--- src/rtl/piso_serializer.sv ---
`default_nettype none
// +-----------------------------------------------------------------------+
// | piso_serializer: valid/ready parallel-in, serial-out word serializer   |
// | Rev 1.0 - initial release                                              |
// +-----------------------------------------------------------------------+
module piso_serializer #(
  parameter int unsigned WIDTH      = 8,
  parameter bit          MSB_FIRST  = 1'b1,
  parameter bit          IDLE_LEVEL = 1'b0
) (
  input  logic             CLK,
  input  logic             ASYNCRESET,
  input  logic             CE,
  input  logic [WIDTH-1:0] I_DATA,
  input  logic             I_VALID,
  output logic             READY,
  output logic             O,
  output logic             O_VALID,
  output logic             O_LAST
);

  localparam int unsigned      CNT_W    = $clog2(WIDTH);
  localparam logic [CNT_W-1:0] C_LAST   = CNT_W'(WIDTH - 1);
  localparam logic [0:0]       ST_IDLE  = 1'b0;
  localparam logic [0:0]       ST_SHIFT = 1'b1;

  logic [0:0]       state_q, state_d;
  logic [CNT_W-1:0] cnt_q, cnt_d;
  logic [WIDTH-1:0] shreg_q, shreg_d;
  logic [WIDTH-1:0] w_shifted;
  logic             w_out_bit;
  logic             w_at_last;
  logic             w_accept;

  generate
    if (MSB_FIRST) begin : g_msb_first
      assign w_shifted = {shreg_q[WIDTH-2:0], 1'b0};
      assign w_out_bit = shreg_q[WIDTH-1];
    end else begin : g_lsb_first
      assign w_shifted = {1'b0, shreg_q[WIDTH-1:1]};
      assign w_out_bit = shreg_q[0];
    end
  endgenerate

  assign w_at_last = (state_q == ST_SHIFT) && (cnt_q == C_LAST);
  assign w_accept  = I_VALID && READY;

  always_ff @(posedge CLK or posedge ASYNCRESET) begin
    if (ASYNCRESET) begin
      state_q <= ST_IDLE;
      cnt_q   <= '0;
      shreg_q <= '0;
    end else begin
      state_q <= state_d;
      cnt_q   <= cnt_d;
      shreg_q <= shreg_d;
    end
  end

  // READY already folds in CE, so an accept can only happen on an enabled edge.
  always_comb begin
    state_d = state_q;
    cnt_d   = cnt_q;
    shreg_d = shreg_q;
    if (CE) begin
      case (state_q)
        ST_IDLE: begin
          if (w_accept) begin
            shreg_d = I_DATA;
            cnt_d   = '0;
            state_d = ST_SHIFT;
          end
        end
        ST_SHIFT: begin
          if (cnt_q != C_LAST) begin
            shreg_d = w_shifted;
            cnt_d   = cnt_q + CNT_W'(1);
          end else if (w_accept) begin
            shreg_d = I_DATA;
            cnt_d   = '0;
          end else begin
            cnt_d   = '0;
            state_d = ST_IDLE;
          end
        end
        default: begin
          state_d = ST_IDLE;
          cnt_d   = '0;
        end
      endcase
    end
  end

  always_comb begin
    READY   = CE && !ASYNCRESET && ((state_q == ST_IDLE) || w_at_last);
    O       = (state_q == ST_SHIFT) ? w_out_bit : IDLE_LEVEL;
    O_VALID = (state_q == ST_SHIFT);
    O_LAST  = w_at_last;
  end

endmodule
`default_nettype wire

--- config.mk ---
export PLATFORM = ihp-sg13g2
export DESIGN_NAME = piso_serializer
export DESIGN_NICKNAME = d
export VERILOG_FILES = /design/src/rtl/piso_serializer.sv
export SDC_FILE = /design/constraint.sdc
export NUM_CORES = 1
export LEC_CHECK = 0
export ABC_AREA = 1
export BUFFER_PORTS_ARGS = -buffer_cell sg13g2_buf_2
export CORE_MARGIN = 20
export CORE_UTILIZATION = 27
export CTS_BUF_LIST = sg13g2_buf_8 sg13g2_buf_16
export DETAILED_ROUTE_END_ITERATION = 10
export PLACE_DENSITY_LB_ADDON = 0.15
export SETUP_SLACK_MARGIN = 0.05
export SLEW_MARGIN = 10
export SYNTH_ARGS = -nofsm -noshare
export SYNTH_HDL_FRONTEND = slang
export SYNTH_SLANG_ARGS = --single-unit
export TNS_END_PERCENT = 50
--- constraint.sdc ---
create_clock -name CLK -period 1.12 [get_ports CLK]
set_clock_uncertainty 0.2 [all_clocks]
set_input_delay 0 -clock CLK [delete_from_list [all_inputs] [get_ports CLK]]
set_output_delay 0 -clock CLK [all_outputs]
set_load 0.05 [all_outputs]
--- ihp-sg13g2_excerpts/config.mk ---
# From ihp-sg13g2/config.mk (excerpt)
# The design's config.mk overrides what is set with ?=.
export DONT_USE_CELLS += \
sg13g2_lgcp_1 \
sg13g2_sighold \
sg13g2_slgcp_1 \
sg13g2_dfrbp_2
export MIN_ROUTING_LAYER    ?= Metal2
export MAX_ROUTING_LAYER    ?= Metal5
--- ihp-sg13g2_excerpts/tech.lef ---
# From ihp-sg13g2/lef/sg13g2_tech.lef (excerpt)
LAYER Metal1
  TYPE ROUTING ;
  DIRECTION HORIZONTAL ;
  PITCH 0.42 ;
  WIDTH 0.16 ;
END Metal1
LAYER Metal2
  TYPE ROUTING ;
  DIRECTION VERTICAL ;
  PITCH 0.48 ;
  WIDTH 0.20 ;
END Metal2
LAYER Metal3
  TYPE ROUTING ;
  DIRECTION HORIZONTAL ;
  PITCH 0.42 ;
  WIDTH 0.20 ;
END Metal3
LAYER Metal4
  TYPE ROUTING ;
  DIRECTION VERTICAL ;
  PITCH 0.48 ;
  WIDTH 0.20 ;
END Metal4
LAYER Metal5
  TYPE ROUTING ;
  DIRECTION HORIZONTAL ;
  PITCH 0.42 ;
  WIDTH 0.20 ;
END Metal5
# From ihp-sg13g2/lef/sg13g2_stdcell.lef (excerpt)
SITE CoreSite
  CLASS CORE ;
  SIZE 0.48 BY 3.78 ;
END CoreSite
--- ihp-sg13g2_excerpts/setRC.tcl ---
# From ihp-sg13g2/setRC.tcl (excerpt)
# kohm/um and pF/um, for estimates until the routed wires are extracted.
set_layer_rc -layer Metal2 -resistance 2.53519E-03 -capacitance 1.69121E-04
set_layer_rc -layer Metal3 -resistance 1.54329E-03 -capacitance 1.82832E-04
set_layer_rc -layer Metal4 -resistance 6.31424E-04 -capacitance 1.66454E-04
set_layer_rc -layer Metal5 -resistance 6.84051E-04 -capacitance 8.57431E-05
set_wire_rc -signal -resistance 2.07259E-03 -capacitance 1.73072E-04
set_wire_rc -clock -resistance 2.48603E-03 -capacitance 1.44812E-04
--- ihp-sg13g2_excerpts/cells.lib ---
/* Parts of the Liberty data used for synthesis and timing (excerpt, values as in the source).
   Cells: for some kinds of gate, the type with the most instances after synthesis (run 1). It also
   covers part of the worst setup path after synthesis (run 1). Some of that path's arcs have their
   delay table, in full. The other tables are samples, cut to their first index points. Everything
   else is left out. */
/* ihp-sg13g2/lib/sg13g2_stdcell_typ_1p20V_25C.lib */
library (sg13g2_stdcell_typ_1p20V_25C) {
  delay_model : table_lookup;
  capacitive_load_unit (1,pf);
  leakage_power_unit : "1pW";
  time_unit : "1ns";
  voltage_unit : "1V";
  nom_temperature : 25;
  nom_voltage : 1.2;
  operating_conditions (sg13g2_stdcell_typ_1p20V_25C) {
    process : 1;
    temperature : 25;
    voltage : 1.2;
  }
  power_lut_template (POWER_7x7ds1) {
    variable_1 : input_transition_time;
    variable_2 : total_output_net_capacitance;
  }
  lu_table_template (TIMING_DELAY_7x7ds1) {
    variable_1 : input_net_transition;
    variable_2 : total_output_net_capacitance;
  }
  power_lut_template (passive_POWER_7x1ds1) {
    variable_1 : input_transition_time;
  }
  cell (sg13g2_dfrbpq_1) {
    area : 48.9888;
    cell_leakage_power : 510.516;
    pin (Q) {
      direction : "output";
      function : "IQ";
      timing () {
        related_pin : "CLK";
        timing_sense : non_unate;
        timing_type : rising_edge;
        cell_rise (TIMING_DELAY_7x7ds1) {
          index_1 ("0.0186, 0.0966, 0.174, 0.3294, 0.6408, 1.263, 2.5074");
          index_2 ("0.001, 0.0234, 0.039, 0.0648, 0.108, 0.18, 0.3");
          values ( \
            "0.156312, 0.221556, 0.264872, 0.336742, 0.456284, 0.655461, 0.98727", \
            "0.193883, 0.259702, 0.303134, 0.374646, 0.494267, 0.693571, 1.02603", \
            "0.219552, 0.28525, 0.328671, 0.400172, 0.519756, 0.718981, 1.05283", \
            "0.258003, 0.323679, 0.367198, 0.438686, 0.558207, 0.75734, 1.0894", \
            "0.313349, 0.378983, 0.422406, 0.494019, 0.613563, 0.812697, 1.14462", \
            "0.389671, 0.455303, 0.498808, 0.570266, 0.689911, 0.889149, 1.22102", \
            "0.492522, 0.55849, 0.601935, 0.673454, 0.793027, 0.992345, 1.32417" \
          );
        }
      }
    }
    pin (CLK) {
      direction : "input";
      capacitance : 0.00276968;
      internal_power () {
        rise_power (passive_POWER_7x1ds1) {
          index_1 ("0.0186, 0.0966");
          values ( \
            "0.0110468, 0.0106605" \
          );
        }
      }
    }
    pin (D) {
      direction : "input";
      capacitance : 0.00141962;
    }
    pin (RESET_B) {
      direction : "input";
      capacitance : 0.00508666;
    }
    ff (IQ,IQN) {
      clear : "RESET_B'";
      clocked_on : "CLK";
      next_state : "D";
    }
  }
  cell (sg13g2_inv_1) {
    area : 5.4432;
    cell_leakage_power : 63.0032;
    pin (Y) {
      direction : "output";
      function : "!(A)";
    }
    pin (A) {
      direction : "input";
      capacitance : 0.00286745;
    }
  }
  cell (sg13g2_nand2_1) {
    area : 7.2576;
    cell_leakage_power : 81.2456;
    pin (Y) {
      direction : "output";
      function : "!(A*B)";
    }
    pin (A) {
      direction : "input";
      capacitance : 0.00288593;
    }
    pin (B) {
      direction : "input";
      capacitance : 0.00297812;
    }
  }
  cell (sg13g2_nand2_2) {
    area : 10.8864;
    pin (Y) {
      direction : "output";
      function : "!(A*B)";
      timing () {
        related_pin : "A";
        timing_sense : negative_unate;
        timing_type : combinational;
        cell_fall (TIMING_DELAY_7x7ds1) {
          index_1 ("0.0186, 0.0966, 0.174, 0.3294, 0.6408, 1.263, 2.5074");
          index_2 ("0.001, 0.0468, 0.078, 0.1296, 0.216, 0.36, 0.6");
          values ( \
            "0.027759, 0.128487, 0.194985, 0.3049, 0.488909, 0.795165, 1.30555", \
            "0.0486642, 0.169885, 0.237191, 0.347275, 0.531201, 0.837848, 1.34838", \
            "0.0604594, 0.205843, 0.277278, 0.388975, 0.572965, 0.879277, 1.39052", \
            "0.0763355, 0.262417, 0.345925, 0.467489, 0.655471, 0.962134, 1.4726", \
            "0.099341, 0.346731, 0.452737, 0.598365, 0.809961, 1.12933, 1.64114", \
            "0.131764, 0.467953, 0.607116, 0.796369, 1.05556, 1.42464, 1.97195", \
            "0.178595, 0.631576, 0.82412, 1.07624, 1.41814, 1.88283, 2.53313" \
          );
        }
      }
    }
    pin (A) {
      direction : "input";
      capacitance : 0.00559162;
    }
    pin (B) {
      direction : "input";
      capacitance : 0.00571313;
    }
  }
  cell (sg13g2_nor2_1) {
    area : 7.2576;
    cell_leakage_power : 82.9235;
    pin (Y) {
      direction : "output";
      function : "!(A+B)";
      internal_power () {
        related_pin : "B";
        rise_power (POWER_7x7ds1) {
          index_1 ("0.0186, 0.0966");
          index_2 ("0.001, 0.0234, 0.039");
          values ( \
            "0.00214703, 0.00254861, 0.00255102", \
            "0.00206685, 0.00230515, 0.00233929" \
          );
        }
      }
    }
    pin (A) {
      direction : "input";
      capacitance : 0.00304068;
    }
    pin (B) {
      direction : "input";
      capacitance : 0.00291906;
    }
  }
  cell (sg13g2_o21ai_1) {
    area : 9.072;
    cell_leakage_power : 126.64;
    pin (Y) {
      direction : "output";
      function : "!((A1+A2)*B1)";
    }
    pin (A1) {
      direction : "input";
      capacitance : 0.00337155;
    }
    pin (A2) {
      direction : "input";
      capacitance : 0.0033406;
    }
    pin (B1) {
      direction : "input";
      capacitance : 0.00320963;
    }
  }
}
# Yosys cells after proc, flatten, opt, wreduce, memory -nomap -nowiden
# Cells that the tools add are included.
[op_classes]
addsub = 1
n_eq_ne = 3
n_mux = 10
n_bitwise = 1
reduce_logical = 7
[ops]
columns = ["op", "n"]
rows = [
  ["$mux 8", 2],
  ["$pmux 8 s2", 1],
  ["$mux 3", 2],
  ["$pmux 3 s2", 1],
  ["$logic_and 1x1->1", 4],
  ["$add 3x1->3 const B", 1],
  ["$eq 3x3->1 const B", 1],
  ["$mux 1", 3],
  ["$ne 3x3->1 const B", 1],
  ["$ne 2x2->1 const B", 1],
  ["$pmux 1 s2", 1],
  ["$reduce_and 2->1", 1],
  ["$logic_not 1->1", 1],
  ["$logic_or 1x1->1", 1],
  ["$not 1->1", 1],
]
[word_totals]
regBits = 12
input_bits = 12
out_inout_bits = 4
word_cells = 25

# Logic depth before layout (Yosys ltp)
# Gate-level depths: netlist (run 1).
[logic_depth]
word_depth = 8
mapped_depth = 8
mapped_depth_nobuf = 7

# Least setup slack after synthesis (run 1)
# No wires, ideal clock.
[synth_path]
path_kind = "flip-flop to flip-flop"
startpoint = "reg state_q (netlist: O_VALID)"
endpoint = "reg shreg_q[1]"
setup_ns = 0.120
arrival_ns = 0.876
t_required_ns = 0.800
path_slack_ns = -0.076
path_stages_with_launch = 7
path_buffers = 0
period_less_slack_ns = 1.196
path_cell_list = "dfrbpq_1 > nand2_2 > o21ai_1 > nand2_2 > inv_4 > nor2_1 > nor2_1"
[synth_via]
elab_chain_cells = 7
word_cells_on_any_way = 8
classes_between = "mux: 3; bitwise: 1; reduce/logical: 4"
[synth_rtl]
columns = ["element", "line", "source"]
rows = [
  ["from (decl)", "27", "logic [0:0] state_q, state_d;"],
  ["from (signal assigned)", "54", "state_q <= state_d;"],
  ["$logic_and 1x1->1 / $not 1->1 (equally long branches)", "n/a", ""],
  ["$logic_or 1x1->1", "95", "READY = CE && !ASYNCRESET && ((state_q == ST_IDLE) || w_at_last);"],
  ["$logic_and 1x1->1", "95", ""],
  ["$logic_and 1x1->1", "46", "assign w_accept = I_VALID && READY;"],
  ["$mux 8 (2 in series)", "n/a", ""],
  ["$pmux 8 s2 *", "66", "case (state_q)"],
  ["to (signal assigned)", "56", "shreg_q <= shreg_d;"],
  ["to (decl)", "29", "logic [WIDTH-1:0] shreg_q, shreg_d;"],
]
# Every way passes the cells marked *; elsewhere a longest branch is shown, timed or not.
# A chain may end at the register's enable or synchronous reset.

# Final worst setup path (run 1)
[layout_path]
startpoint = "reg cnt_q[2]"
endpoint = "out O_LAST"
[layout_via]
elab_chain_cells = 2
[layout_rtl]
columns = ["element", "line", "source"]
rows = [
  ["from (decl)", "28", "logic [CNT_W-1:0] cnt_q, cnt_d;"],
  ["from (signal assigned)", "55", "cnt_q <= cnt_d;"],
  ["$eq 3x3->1", "45", "assign w_at_last = (state_q == ST_SHIFT) && (cnt_q == C_LAST);"],
  ["$logic_and 1x1->1", "45", ""],
  ["to (decl)", "19", "output logic O_LAST"],
]
# Every way passes these cells.

# Use of the excerpt's cells after synthesis (run 1)
[synth_cells_by_type]
columns = ["cell_type", "n", "area_um2"]
rows = [
  ["nor2_1", 21, 152.4],
  ["nand2_1", 18, 130.6],
  ["dfrbpq_1", 12, 587.9],
  ["inv_1", 9, 49.0],
  ["o21ai_1", 5, 45.4],
  ["nand2_2", 3, 32.7],
  ["other types (7)", 23, 210.5],
  ["all cells", 91, 1208.4],
]

# Cell delays on the worst setup path before layout (run 1)
# No wires, ideal clock.
[synth_launch]
path_kind = "flip-flop to flip-flop"
launch_clk_at_ns = 0.0000
[synth_arcs]
columns = ["cell_type", "arc", "edge_in_out", "input_transition_ns", "fanout", "load_pF", "cell_delay_ns"]
rows = [
  ["dfrbpq_1", "CLK to Q", "rise to rise", 0.0000, 6, 0.0680, 0.3365],
  ["nand2_2", "B to Y", "rise to fall", 0.2818, 5, 0.0144, 0.1279],
  ["o21ai_1", "B1 to Y", "fall to rise", 0.0848, 7, 0.0232, 0.1398],
  ["nand2_2", "A to Y", "rise to fall", 0.2598, 4, 0.0198, 0.1382],
  ["inv_4", "A to Y", "fall to rise", 0.1081, 7, 0.0210, 0.0537],
  ["nor2_1", "B to Y", "rise to fall", 0.0438, 1, 0.0031, 0.0343],
  ["nor2_1", "A to Y", "fall to rise", 0.0242, 1, 0.0014, 0.0460],
]
[synth_capture]
arrival_ns = 0.8764
t_required_ns = 0.8003
path_slack_ns = -0.0762

==> flow_summary.yaml, run 1 <==
critical_path:
  worst-setup-path-type: "register to output pin"
  critPathRequiredTime_ns: 0.92
  start_kind: "register"
  cp-end-kind: "output pin"
  arrival_ns: 0.89
  cp_max_fo: 2
placement:
  dpl.hpwl_um: 1880
  placed_area_sq_mm: 0.00139
  dp_slack_ns: 0.0250
  place_congestion: 0.484
  port-buffer-count: 15
power_and_ir_drop:
  p_leak_uw: 0.154
  switchingPower_uw: 365
  pwr-share-comb: 0.246
  netSwitchingFraction: 0.239
  powerDensity_mw_per_mm2: 875
  intPower_uw: 1160
  ir_drop_v: 0.00667
  clockPowerShare: 0.200
  power_frac_seq: 0.555
layout:
  syn2layout_area_growth_pct: 44.6
  final_area_sq_mm: 0.00175
  diodes: 0
  drive_gt1_frac: 0.246
  nets: 147
  fin_util: 0.433
clock_tree:
  cts_buffers: 3
  htree_levels: 1
  clock_latency_ns: 0.13
  cts_sinks: 12
  cts_tree: "done"
  cts_buffer_depth: 2
  path_clk_slew_ns: 0.03
  cts_root_buf: "buf_8"
grt:
  globalRouteOverflowTotal: 0
  grt_usage: 0.0339
  antenna_found_initial: 0
  grt_pass1_vias: 674
  grt_pass1_wl_um: 4040
  grt_start_max_net_pins: 9
logic_synthesis:
  synthTopCellsByCount: "21 x nor2_1, 18 x nand2_1, 12 x dfrbpq_1"
  netlist_area_sq_mm: 0.00121
  syn-num-nets: 103
  syn-instance-count: 91
  synth_seq_cells: 12
  yosysMostFrequentCell: "nor2_1"
  synth_top_area_share: 0.486
  synth_area_leader_cell: "dfrbpq_1"
  synth_ff_type: "dfrbpq_1"
  yosysSeqAreaShare: 0.486
  yosysWarnings: 1
  synth_cell_type_count: 13
  synth_area_leaders: "dfrbpq_1 49%, nor2_1 13%, nand2_1 11%"
  syn_area_per_cell_sq_um: 13.3
die:
  core_sq_mm: 0.00404
  initial_core_util: 0.299
  n_tap_cell: 0
  io_pins: 16
  die_w_um: 107
  placementRows: 16
  dieArea_sq_mm: 0.0114
  die_h_um: 107
sta:
  worst_pin_slew_ns: 0.222
  finalCritPeriodShare: 0.973
  maxSlewHeadroom: 0.912
  fin_ws_ns: 0.0305
  min_period_ns: 1.09
  fin_setup_tns_ns: 0
  setup_viol: 0
  finalMaxSlewViolations: 0
  drv_fanout: 0
  hold_viol: 0
  clock.fmax_mhz: 918
  rsz0062_at_grt: "yes"
worst_hold_path:
  hp-class: "primary input to register"
route:
  first_pass_iters: 4
  wire_per_inst_um: 19.3
  avgViaCountPerCell: 4.93
  first_iter_violations: 25
  drc: 0
  vias: 660
  routed_wl_um: 2590
  ant_nets: 0
flow_run:
  cap_violations: 0
status:
  status: "finished, final reports clean"
worst max-delay path, stage by stage (launching register included):
cell      delay [ns]
dfrbpq_1        0.18
nand3_1         0.11
buf_1           0.09
buf_1           0.06
buf_1           0.06
buf_1           0.06
nor2_1          0.07
buf_4           0.14
area by class of cell:
| type | instances | area [sq um] |
|---|---|---|
| Sequential cell | 12 | 591 |
| Clock buffer | 3 | 70.8 |
| Inverter | 11 | 72.6 |
| Fill cell | 250 | 2290 |
| Timing Repair Buffer | 41 | 454 |
| Clock inverter | 1 | 5.44 |
| Multi-Input combinational cell | 66 | 553 |
repair_timing:
action / CTS / global route
hold endpoints to repair: 12 / 5
setup endpoints to repair: 7 / 13
gates resized for setup: 1 / 10
setup buffers: 4 / 2
hold buffers: 10 / 2
pin swaps: 5 / 7
layout by cell type, fill, tap and decap left out, drive strengths merged:
cell type | Yosys | layout
nor3 | 1 | 1
nand2 | 21 | 21
a21oi | 3 | 3
nand3 | 8 | 8
nor2 | 21 | 21
buf | 2 | 32
o21ai | 5 | 5
dlygate4sd3 | 0 | 12
dfrbpq | 12 | 12
nand4 | 1 | 1
inv | 11 | 12
nor2b | 6 | 6
state kept, by name, summed over array words and instances (netlist names):
| name | count |
|---|---|
| cnt_q | 3 |
| O_VALID | 1 |
| shreg_q | 8 |
per-layer routing:
metal / global-route usage / vias up / wire [um] / part of all wire
Metal1: - / 379 / - / -
Metal2: 0.0781 / 275 / 1410 / 0.55
Metal3: 0.0594 / 6 / 1150 / 0.44
Metal4: 0 / 0 / 26 / 0.010
Metal5: 0 / - / 0 / 0
power by group through the flow:
stage                     Sequential, uW  Clock [uW]  Combinational (uW)
after floorplan                      862           0                 204
after global placement               849           0                 322
after detailed placement             853           0                 323
after CTS                            846         321                 359
after global routing                 861         337                 420
final                                848         305                 376
final timing paths:
check	cells after the start	slack (ns)	start	endpoint
worst max-delay path	7	0.03	cnt_q[2]$_DFFE_PP0P_	O_LAST
worst min-delay path	4	0.005	I_VALID	shreg_q[0]$_DFFE_PP0P_
worst max register to register	7	0.04	cnt_q[2]$_DFFE_PP0P_	cnt_q[2]$_DFFE_PP0P_
worst min register to register	2	0.09	shreg_q[6]$_DFFE_PP0P_	shreg_q[6]$_DFFE_PP0P_
max in group asynchronous	3	0.36	ASYNCRESET	shreg_q[4]$_DFFE_PP0P_
min in group asynchronous	3	0.13	ASYNCRESET	shreg_q[1]$_DFFE_PP0P_
stage by stage:
step / instances / power, uW / hold slack [ns]
4_1_cts: 130 / 1530 / -0.0400
3_5_place_dp: 112 / 1180 / -0.0104
6_report: 134 / 1530 / 0.00503
5_1_grt: 134 / 1620 / 0.0172
3_3_place_gp: 112 / 1170 / -0.0144
2_1_floorplan: 91 / 1070 / -0.0897
kinds of logic after synthesis:
logic type / count (synthesis) / synth area share
buffers and inverters: 13 / 0.0706
DFF: 12 / 0.486
and+or+nand+nor: 58 / 0.383
AOI/OAI and AO/OA: 8 / 0.0601
(Power assumes the default switching activity.)
==> run 2, diff against run 1 <==
RECOVER_POWER = 100   (was default)
SLEW_MARGIN = default   (was 10)
==> run 2 against run 1 <==
  * Worst setup slack about the same
  * Hold slack about the same
  * Utilization is 0.22 points lower
  * First-iteration DRC count stayed put
  * Design area down 0.52%
  * Largest cell class unchanged
  * Highest routed layer unchanged
==> flow_summary.yaml, run 2 (synthesis results as in run 1) <==
route:
  first_pass_iters: 4
  ant_nets: 0
  routed_wl_um: 2580
  routed-wl-metal4_um: 26
  wire_per_inst_um: 19.3
  wl_metal2_um: 1410
  first_iter_violations: 25
  vias: 663
  avgViaCountPerCell: 4.95
  wl_metal3_um: 1150
  drc: 0
critical_path:
  arrival_ns: 0.89
  r2r_slack_ns: 0.04
  rr_worst_depth: 7
  critical_path_depth: 7
  path_cells: "nand3_1 -> buf_1 -> buf_1 -> buf_1 -> buf_1 -> nor2_1 -> buf_4"
  r2r_end: "cnt_q[2]$_DFFE_PP0P_"
  worst-setup-path-type: "register to output pin"
  critPathBufInv: 5
  cp-end-kind: "output pin"
  slowest_delay_ns: 0.18
  endpoint: "O_LAST"
  start_kind: "register"
  crit_top_cell: "buf_1"
  critPathRequiredTime_ns: 0.92
  worstReg2RegStart: "cnt_q[2]$_DFFE_PP0P_"
  cp_slowest_cell: "dfrbpq_1"
  critPathLaunch: "cnt_q[2]$_DFFE_PP0P_"
  path_delay_family: "buffers and inverters"
  cp_max_fo: 2
layout:
  mostFrequentLayoutCells: "21 x nor2_1, 16 x nand2_1, 14 x buf_1"
  largest_reg_flops: 8
  top_register: "shreg_q"
  fillers: 252
  drive_gt1_frac: 0.224
  syn2layout_area_growth_pct: 43.8
  multi_input_area_sq_um: 553
  layout_commonest_cell: "nor2_1"
  regArea_sq_um: 591
  diodes: 0
  nets: 147
clock_tree:
  cts_buffer_depth: 2
  cts_tree: "done"
  htree_levels: 1
  cts_buffers: 3
  cts_root_buf: "buf_8"
  path_clk_slew_ns: 0.03
  clock_latency_ns: 0.13
  cts_sinks: 12
die:
  dieArea_sq_mm: 0.0114
  n_tap_cell: 0
  core_sq_mm: 0.00404
  initial_core_util: 0.299
  die_w_um: 107
  placementRows: 16
  die_h_um: 107
  io_pins: 16
power_and_ir_drop:
  powerDensity_mw_per_mm2: 877
  p_leak_uw: 0.154
  switchingPower_uw: 364
  ir_drop_v: 0.00667
  power_uw: 1520
  clockPowerShare: 0.200
  intPower_uw: 1160
  power_frac_seq: 0.556
  netSwitchingFraction: 0.239
  pwr-share-comb: 0.243
grt:
  antenna_found_initial: 0
  globalRouteOverflowTotal: 0
  grt_start_max_net_pins: 9
  grt_pass1_wl_um: 4040
  grt_usage: 0.0339
  grt_pass1_vias: 674
sta:
  fin_setup_tns_ns: 0
  setup_viol: 0
  clock.fmax_mhz: 918
  finalMaxSlewViolations: 0
  hold_viol: 0
  rsz0062_at_grt: "yes"
  drv_fanout: 0
  worst_pin_slew_ns: 0.222
  finalCritPeriodShare: 0.973
  min_period_ns: 1.09
  maxSlewHeadroom: 0.911
flow_run:
  cap_violations: 0
placement:
  dpl.hpwl_um: 1880
  port-buffer-count: 15
  place_congestion: 0.484
status:
  status: "finished, final reports clean"
worst_hold_path:
  hp-class: "primary input to register"
[run 2: timing repair]
| item | CTS | global route |
|---|---|---|
| setup endpoints to repair | 7 | 13 |
| endpoints found under the hold margin | 12 | 5 |
| resized for setup | 1 | 10 |
| hold buffers | 10 | 2 |
| pin swaps | 5 | 7 |
| cloned | 0 | 0 |
| setup buffers | 4 | 2 |
[run 2: worst register-to-register path: stages (launching register included)]
cell,delay (ns)
dfrbpq_1,0.18
nand3_1,0.11
nand2_2,0.08
nand3_1,0.11
buf_1,0.09
nand2_2,0.07
nand2_1,0.07
o21ai_1,0.04
[run 2: how the worst min path moves through the flow]
stage | cells past startpoint | endpoint | start | slack, ns
finish | 4 | shreg_q[0]$_DFFE_PP0P_ | I_VALID | 0.005
detailed placement | 3 | shreg_q[0]$_DFFE_PP0P_ | I_DATA[0] | -0.01
global route | 4 | shreg_q[0]$_DFFE_PP0P_ | I_VALID | 0.02
global placement | 3 | shreg_q[0]$_DFFE_PP0P_ | I_DATA[0] | -0.01
CTS | 4 | shreg_q[5]$_DFFE_PP0P_ | CE | -0.04
floorplan | 2 | shreg_q[0]$_DFFE_PP0P_ | I_DATA[0] | -0.09
[run 2: layer usage]
layer / track usage / part of all wire
Metal3: 0.0594 / 0.45
Metal2: 0.0781 / 0.54
Metal4: 0 / 0.010
Metal5: 0 / 0
[run 2: layout make-up]
type / instances / share of cell area
Inverter: 11 / 0.0386
Clock inverter: 1 / 0.00313
Clock buffer: 3 / 0.0407
Multi-Input combinational cell: 66 / 0.318
Timing Repair Buffer: 41 / 0.259
Sequential cell: 12 / 0.340
[run 2: power by group through the flow]
stage / logic, uW / registers (uW) / clock network, uW
floorplan: 204 / 862 / 0
global placement: 322 / 849 / 0
detailed placement: 323 / 853 / 0
CTS: 359 / 846 / 321
global route: 416 / 861 / 337
finish: 371 / 848 / 305
[run 2: through the flow]
step           cells  hold WS (ns)  worst slack [ns]  utilization  instance area (sq um)
2_1_floorplan     91       -0.0897            0.0353            -                   1210
3_5_place_dp     112       -0.0104            0.0250        0.345                   1390
3_3_place_gp     112       -0.0144            0.0276        0.345                   1390
4_1_cts          130       -0.0400            0.0374        0.412                   1660
6_report         134       0.00497            0.0305        0.431                   1740
5_1_grt          134        0.0172           -0.0394        0.431                   1740
